`src/rtl/reg_xfer_seq.sv`:
```
// Scratch-pad transfer sequencer: IDLE->READ->WRITE->DONE, 4 cycles per legal request, 2 per illegal one.
// No request queue: start is sampled only in IDLE. Optional INR/DCR path under `REG_XFER_INC_DEC_EN.
module reg_xfer_seq (
  input  logic       clk,
  input  logic       rst_n,
  input  logic       start,
  input  logic [1:0] op,
  input  logic [2:0] dst,
  input  logic [2:0] src,
  input  logic [7:0] sp_out,
  output logic [6:0] rs,
  output logic       we,
  output logic [7:0] sp_in,
  output logic       busy,
  output logic       done,
  output logic       err
);

  typedef enum logic [1:0] {S_IDLE, S_READ, S_WRITE, S_DONE} state_t;

  localparam logic [1:0] OP_MOV = 2'b00;
  localparam logic [1:0] OP_INR = 2'b01;
  localparam logic [1:0] OP_DCR = 2'b10;
  localparam logic [1:0] OP_RSV = 2'b11;
  localparam logic [2:0] REG_M  = 3'd7;

  state_t     r_state;
  state_t     w_next;
  logic [1:0] r_op;
  logic [2:0] r_dst;
  logic [2:0] r_src;
  logic [7:0] r_temp;
  logic       r_err;
  logic       w_illegal;

  function automatic logic [6:0] onehot7(input logic [2:0] code);
    onehot7 = 7'b1 << code;
  endfunction

  always_comb begin
    w_illegal = (dst == REG_M) || (op == OP_RSV) || ((op == OP_MOV) && (src == REG_M));
`ifndef REG_XFER_INC_DEC_EN
    w_illegal = w_illegal || (op == OP_INR) || (op == OP_DCR);
`endif
  end

  always_ff @(posedge clk or negedge rst_n) begin
    if (!rst_n) begin
      r_state <= S_IDLE;
      r_op    <= OP_MOV;
      r_dst   <= 3'd0;
      r_src   <= 3'd0;
      r_err   <= 1'b0;
    end else begin
      r_state <= w_next;
      if (r_state == S_IDLE && start) begin
        r_op  <= op;
        r_dst <= dst;
        r_src <= src;
        r_err <= w_illegal;
      end else if (r_state == S_DONE) begin
        r_err <= 1'b0;
      end
    end
  end

  // Temp captures the (optionally adjusted) source during READ; it is the write data.
  always_ff @(posedge clk or negedge rst_n) begin
    if (!rst_n) begin
      r_temp <= 8'h00;
    end else if (r_state == S_READ) begin
`ifdef REG_XFER_INC_DEC_EN
      case (r_op)
        OP_INR:  r_temp <= sp_out + 8'd1;
        OP_DCR:  r_temp <= sp_out - 8'd1;
        default: r_temp <= sp_out;
      endcase
`else
      r_temp <= sp_out;
`endif
    end
  end

  always_comb begin
    w_next = r_state;
    case (r_state)
      S_IDLE:  if (start) w_next = w_illegal ? S_DONE : S_READ;
      S_READ:  w_next = S_WRITE;
      S_WRITE: w_next = S_DONE;
      S_DONE:  w_next = S_IDLE;
      default: w_next = S_IDLE;
    endcase
  end

  // Outputs decode only state and latched fields, so reset removes we/rs at once.
  always_comb begin
    rs   = 7'd0;
    we   = 1'b0;
    busy = (r_state != S_IDLE);
    done = (r_state == S_DONE);
    err  = (r_state == S_DONE) && r_err;
    case (r_state)
      S_READ:  rs = (r_op == OP_MOV) ? onehot7(r_src) : onehot7(r_dst);
      S_WRITE: begin
        rs = onehot7(r_dst);
        we = 1'b1;
      end
      default: rs = 7'd0;
    endcase
  end

  assign sp_in = r_temp;

endmodule

```
`config.mk`:
```
export PLATFORM = ihp-sg13g2
export DESIGN_NAME = reg_xfer_seq
export DESIGN_NICKNAME = d
export VERILOG_FILES = /design/src/rtl/reg_xfer_seq.sv
export SDC_FILE = /design/constraint.sdc
export NUM_CORES = 1
export LEC_CHECK = 0
export BUFFER_PORTS_ARGS = -buffer_cell sg13g2_buf_2
export CORE_AREA = 20 20 83 86
export CTS_CLUSTER_DIAMETER = 60
export CTS_CLUSTER_SIZE = 4
export DETAILED_ROUTE_END_ITERATION = 8
export DIE_AREA = 0 0 103 106
export HOLD_SLACK_MARGIN = 0.06
export PLACE_DENSITY = 0.81
export SLEW_MARGIN = 5
export SYNTH_ARGS = -nofsm -noshare
export SYNTH_HDL_FRONTEND = slang
export SYNTH_SLANG_ARGS = --single-unit
```
`constraint.sdc`:
```
create_clock -name clk -period 0.86 [get_ports clk]
set_clock_uncertainty 0.05 [all_clocks]
set_input_delay 0.172 -clock clk [delete_from_list [all_inputs] [get_ports clk]]
set_output_delay 0.172 -clock clk [all_outputs]
set_load 0.03 [all_outputs]
```
==> flow_summary.ini, run 1 <==
[outcome]
status = complete, but fails checks
violations = setup timing

[worst_hold_path]
hold_depth = 2
min_path_type = in -> reg
min-delay-start = sp_out[2]

[grt]
grt_pass1_vias = 879
antenna_found_initial = 0
grt_max_degree = 9
grt_overflow = 0
track_usage_pct = 5.009
grt_pass1_wl_um = 5781

[worst_setup_path]
start_kind = register
startpoint = r_state[1]
cp_max_fo = 3
r2r_cells = 7
crit-reg2reg-launch = r_state[0]
arrival_ns = 1.01
end_kind = output pin
criticalPathCategory = reg -> out
cp.required_ns = 0.64

[route]
ant_nets = 0
wirelength_um = 3910
wire_per_inst_um = 25.06
drt_pass1_iterations = 4
dr_wl_metal3_um = 1261
drt-metal2-wl_um = 2555
first_iter_violations = 32
drc = 0
dr_wl_metal4_um = 93
viasPerCell = 5.429
vias = 847

[sta]
grt_setup_unrepaired = yes
hold_viol_final = 0
fin_crit_ns = 1.232
finalSetupTns_ns = -4.520
min_period_over_period_pct = 143.2
fmax_mhz = 811.9
whs_ns = 0.1129
slew_violations = 0
drv_fanout = 0
finalWorstSetupSlack_ns = -0.3717
setup_violations = 29
worst_pin_slew_ns = 0.1659
slew_headroom_pct = 93.38

[logic_synthesis]
yosys_register_bits = 19
syn_inst = 83
ys_types = 18
yosys_warnings = 1
syn-cell-area_um2 = 1651
synth_nets = 102
synthFlopType = dfrbpq_1
synth_top_area_cell = dfrbpq_1
syn_area_per_cell_um2 = 19.89
ys_seq_area_share_pct = 56.37
netlist_top_cells_count = dfrbpq_1, mux2_1, nor2_1
synth_top_area_share_pct = 56.37
ys_top_cells_by_area = dfrbpq_1, mux2_1, o21ai_1
synth_most_common_cell = dfrbpq_1

[die]
io_pins = 38
initial_core_util_pct = 43.75
core_um2 = 3774
rows = 16
die_h_um = 106
die_x_um = 103
taps = 0
die-area_um2 = 10920

[power_and_ir_drop]
pwr-share-comb_pct = 45.6
p_seq_share_pct = 46.5
p_int_mw = 2.957
switchingPower_mw = 1.381
vdd_ir_drop_max_v = 0.01703
swShare_pct = 31.83
pwr-share-clk_pct = 7.9
p_per_area_nw_per_um2 = 1804
p_total_mw = 4.338
p_leak_nw = 101.3

[layout]
drive_above_1_share_pct = 45.51
n_antenna_cell = 0
nFillCells = 204
layout.nets = 174
final_cells = 156
post-route-util_pct = 63.70
synthToLayoutAreaGrowth_pct = 45.60
fin_area_um2 = 2404

[job]
maxCapViolCount = 0

[place]
placedCellCount = 138
post_dp_cell_area_um2 = 2139
portBuffers = 37
gp_congestion = 0.5221
pre_cts_slack_ns = -0.1910
place_hpwl_um = 2949

[cts]
cts.sinks = 19
root_buffer = buf_2
cts_made_buffers = 5
h-tree-depth = 2
hold_buffers = 0
clk_latency_ns = 0.19
clk_pin_slew_worst_paths_ns = 0.06
clockBufferDepth = 2
tritoncts = done
-- logic make-up (layout without fill, tap and decap cells) --
group	after synthesis	count (layout)	synth area share, %
flops	19	19	56.37
buf+inv	4	77	2.088
simple gates	34	34	18.46
mux	16	16	17.58
compound gates	10	10	5.495
-- sequential cells by signal, indices dropped and copies added (netlist names) --
signal / cells
r_err: 1
r_dst: 3
r_state: 2
r_op: 2
r_src: 3
sp_in: 8
-- cells in the final DEF (no fill, tap or decap), drive strengths merged --
master	netlist	final
a21oi	2	2
mux2	16	16
buf	2	74
nor3	3	3
nand3	6	6
or2	1	1
o21ai	8	8
inv	2	3
nand2b	5	5
dfrbpq	19	19
nor2	9	9
nand2	4	4
and2	2	2
nor2b	1	1
nand4	3	3
-- per-layer routing --
layer	share of wire (%)	global-route usage, %	vias to the layer above
Metal4	2.4	0	0
Metal3	32	6.287	28
Metal5	0	0	-
Metal2	65	15.13	367
Metal1	-	-	452
-- power groups by stage --
stage	logic [mW]	clock network (mW)	registers, mW
floorplan	0.842	0	2.17
global placement	1.61	0	2.00
detailed placement	1.67	0	2.02
CTS	1.88	0.348	2.01
global route	2.13	0.391	2.05
finish	1.98	0.342	2.02
-- final timing paths --
path / slack [ns] / to
worst max-delay path: -0.37 / rs[3]
worst min-delay path: 0.11 / sp_in[2]
worst max register to register: -0.11 / r_dst[2]
worst min register to register: 0.26 / r_err
max in group asynchronous: 0.42 / sp_in[2]
min in group asynchronous: 0.14 / r_src[0]
-- worst max-delay path: stages (launching register included) --
cell	delay [ns]
dfrbpq_2	0.20
nand2b_2	0.11
o21ai_1	0.16
nand2_2	0.09
o21ai_1	0.11
buf_2	0.14
-- layout make-up --
type,count,area (µm²),share of cell area [%]
Clock buffer,7,59.88,2.491
Clock inverter,1,5.443,0.2264
Inverter,2,16.33,0.6792
Multi-Input combinational cell,60,736.6,30.64
Sequential cell,19,934.4,38.87
Timing Repair Buffer,67,651.4,27.09
-- timing repair --
item / in CTS / in global routing
resized for setup: 18 / 14
pin swaps: 4 / 6
setup buffers: 4 / 8
setup endpoints to repair: 27 / 29
hold endpoints to repair: 0 / 0
(Power assumes the default switching activity.)
==> run 2: changes to the inputs <==
Settings changed: ABC_AREA from default to 1, CORE_AREA 20 20 83 86 to default, CORE_MARGIN from default to 20, CORE_UTILIZATION from default to 43, CTS_BUF_LIST from default to sg13g2_buf_4 sg13g2_buf_8, DIE_AREA 0 0 103 106 to default, SKIP_CTS_REPAIR_TIMING from default to 1.
==> run 2 against run 1 <==
  * The run still ends with setup timing unresolved
  * Highest routed layer unchanged
  * Cell count up 7.1%
  * First-iteration DRC count up 140%
  * Utilization up 2.1 points
  * Design area up 4.8%
  * Combinational power up 7%
  * Sequential share of layout area down 1.8 points
  * Hold slack worse by 0.014 ns
  * Critical endpoint is now rs[6]
  * Synthesized area up 6.0%
  * Die area down 1.3%
  * Flip-flop and latch count unchanged
  * Synthesized cell count up 19%
==> flow_summary.ini, run 2 <==
[outcome]
status = complete, but fails checks
violations = setup timing

[worst_setup_path]
cp_cell_sequence = inv_4 -> nor2_2 -> buf_8 -> nand4_1 -> o21ai_1 -> buf_2
worst_r2r_endpoint = r_dst[0]
max_stage_delay_ns = 0.20
r2r_cells = 8
criticalPathCategory = reg -> out
arrival_ns = 0.97
r2r_slack_ns = -0.16
crit-reg2reg-launch = r_state[0]
cp_max_fo = 7
crit_buf_inv = 3
critical-path-top-delay-family = buffers and inverters
cp.required_ns = 0.64
slowest_stage = dfrbpq_2
end_kind = output pin
start_kind = register

[logic_synthesis]
syn_area_per_cell_um2 = 17.69
yosys_warnings = 1
yosys_register_bits = 19
ys_seq_area_share_pct = 53.16
synth_top_area_share_pct = 53.16
synth_top_area_cell = dfrbpq_1
syn-cell-area_um2 = 1751
ys_top_cells_by_area = dfrbpq_1, mux2_2, nand2_1
syn_inst = 99
synthFlopType = dfrbpq_1
synth_nets = 118
ys_types = 17
synth_most_common_cell = dfrbpq_1
netlist_top_cells_count = dfrbpq_1, nand2_1, nand4_1, o21ai_1, inv_1

[die]
io_pins = 38
taps = 0
initial_core_util_pct = 45.69
die_x_um = 103.8
die-area_um2 = 10780
die_h_um = 103.8
core_um2 = 3832
rows = 16

[worst_hold_path]
hold_end = r_dst[1]
min_path_type = in -> reg
min-delay-start = dst[1]
hold_depth = 3

[route]
drt-metal2-wl_um = 1926
dr_wl_metal4_um = 90
drt_pass1_iterations = 4
dr_wl_metal3_um = 1832
ant_nets = 0
vias = 945
first_iter_violations = 76
wirelength_um = 3850
viasPerCell = 5.659
wire_per_inst_um = 23.05
drc = 0

[layout]
most-common-layout-cells = buf_2, nand2_2, dfrbpq_1
multi_input_area_um2 = 747.5
layout.nets = 185
final_common_cell = buf_2
post-route-util_pct = 65.77
synthToLayoutAreaGrowth_pct = 43.94
final_cells = 167
drive_above_1_share_pct = 53.29
nFillCells = 204
largest_reg_flops = 8
seqCellArea_um2 = 934.4
n_antenna_cell = 0

[grt]
grt_overflow = 0
track_usage_pct = 4.899
grt_max_degree = 9
grt_pass1_vias = 950
grt_pass1_wl_um = 5594
antenna_found_initial = 0

[cts]
clk_pin_slew_worst_paths_ns = 0.04
h-tree-depth = 2
cts.sinks = 19
root_buffer = buf_4
tritoncts = done
clk_latency_ns = 0.18
cts_made_buffers = 5
clockBufferDepth = 2

[sta]
slew_headroom_pct = 91.28
fmax_mhz = 839.7
min_period_over_period_pct = 138.5
finalWorstSetupSlack_ns = -0.3308
worst_pin_slew_ns = 0.2186
fin_crit_ns = 1.191
drv_fanout = 0
slew_violations = 0
finalSetupTns_ns = -4.588
grt_setup_unrepaired = yes
hold_viol_final = 0
setup_violations = 28

[power_and_ir_drop]
vdd_ir_drop_max_v = 0.01087
pwr-share-comb_pct = 47.0
switchingPower_mw = 1.467
p_seq_share_pct = 43.5
swShare_pct = 32.52
p_per_area_nw_per_um2 = 1790
p_leak_nw = 100.3
p_int_mw = 3.044
pwr-share-clk_pct = 9.4

[place]
gp_congestion = 0.5395
place_hpwl_um = 2983
placedCellCount = 151
portBuffers = 37

[job]
maxCapViolCount = 0
run 2: cell type report:
| cell class | instances | share of cell area, % |
|---|---|---|
| Sequential cell | 19 | 37.08 |
| Multi-Input combinational cell | 66 | 29.66 |
| Timing Repair Buffer | 62 | 26.57 |
| Inverter | 12 | 3.168 |
| Clock buffer | 5 | 2.880 |
| Clock inverter | 3 | 0.6479 |
run 2: power by group through the flow:
stage,registers (mW),clock network [mW],logic [mW]
5_1_grt,2.00,0.473,2.27
6_report,1.96,0.426,2.12
2_1_floorplan,2.14,0,0.972
4_1_cts,1.96,0.435,1.73
3_3_place_gp,1.95,0,1.68
3_5_place_dp,1.97,0,1.72
run 2: metal layers:
| layer | vias to the layer above | track usage (%) | part of all wire, % |
|---|---|---|---|
| Metal3 | 28 | 8.682 | 48 |
| Metal2 | 431 | 11.20 | 50 |
| Metal1 | 486 | - | - |
| Metal5 | - | 0 | 0 |
| Metal4 | 0 | 0 | 2.3 |
run 2: cells by family (layout without fill, tap and decap cells):
logic type,after synthesis,in the layout,synth area share [%]
AOI/OAI and AO/OA,12,12,6.218
buffers and inverters,14,82,6.839
DFF,19,19,53.16
muxes,9,9,10.16
and+or+nand+nor,45,45,23.63
run 2: how the worst max path moves through the flow:
stage / startpoint / to / slack (ns) / cells past startpoint
after floorplan: r_state[0] / rs[3] / -0.17 / 6
after global placement: r_state[0] / rs[0] / -0.09 / 6
after detailed placement: r_state[0] / rs[6] / -0.13 / 6
after CTS: r_op[0] / rs[3] / -0.35 / 6
after global routing: r_state[0] / rs[3] / -0.41 / 6
final: r_state[0] / rs[6] / -0.33 / 6
run 2: through the flow:
stage          hold WS (ns)  instance area, µm²  worst slack (ns)  total power [mW]
3_5_place_dp         0.2376                2203           -0.1301             3.694
3_3_place_gp         0.2313                2203          -0.09200             3.626
4_1_cts             0.09198                2292           -0.3507             4.126
2_1_floorplan        0.2147                1767           -0.1734             3.108
6_report            0.09894                2520           -0.3308             4.512
5_1_grt             0.09818                2520           -0.4149             4.744
run 2: tightest hold or removal path, cell delays in order:
cell and delay (ns):
buf_2 0.06, nand2_2 0.03, o21ai_1 0.03
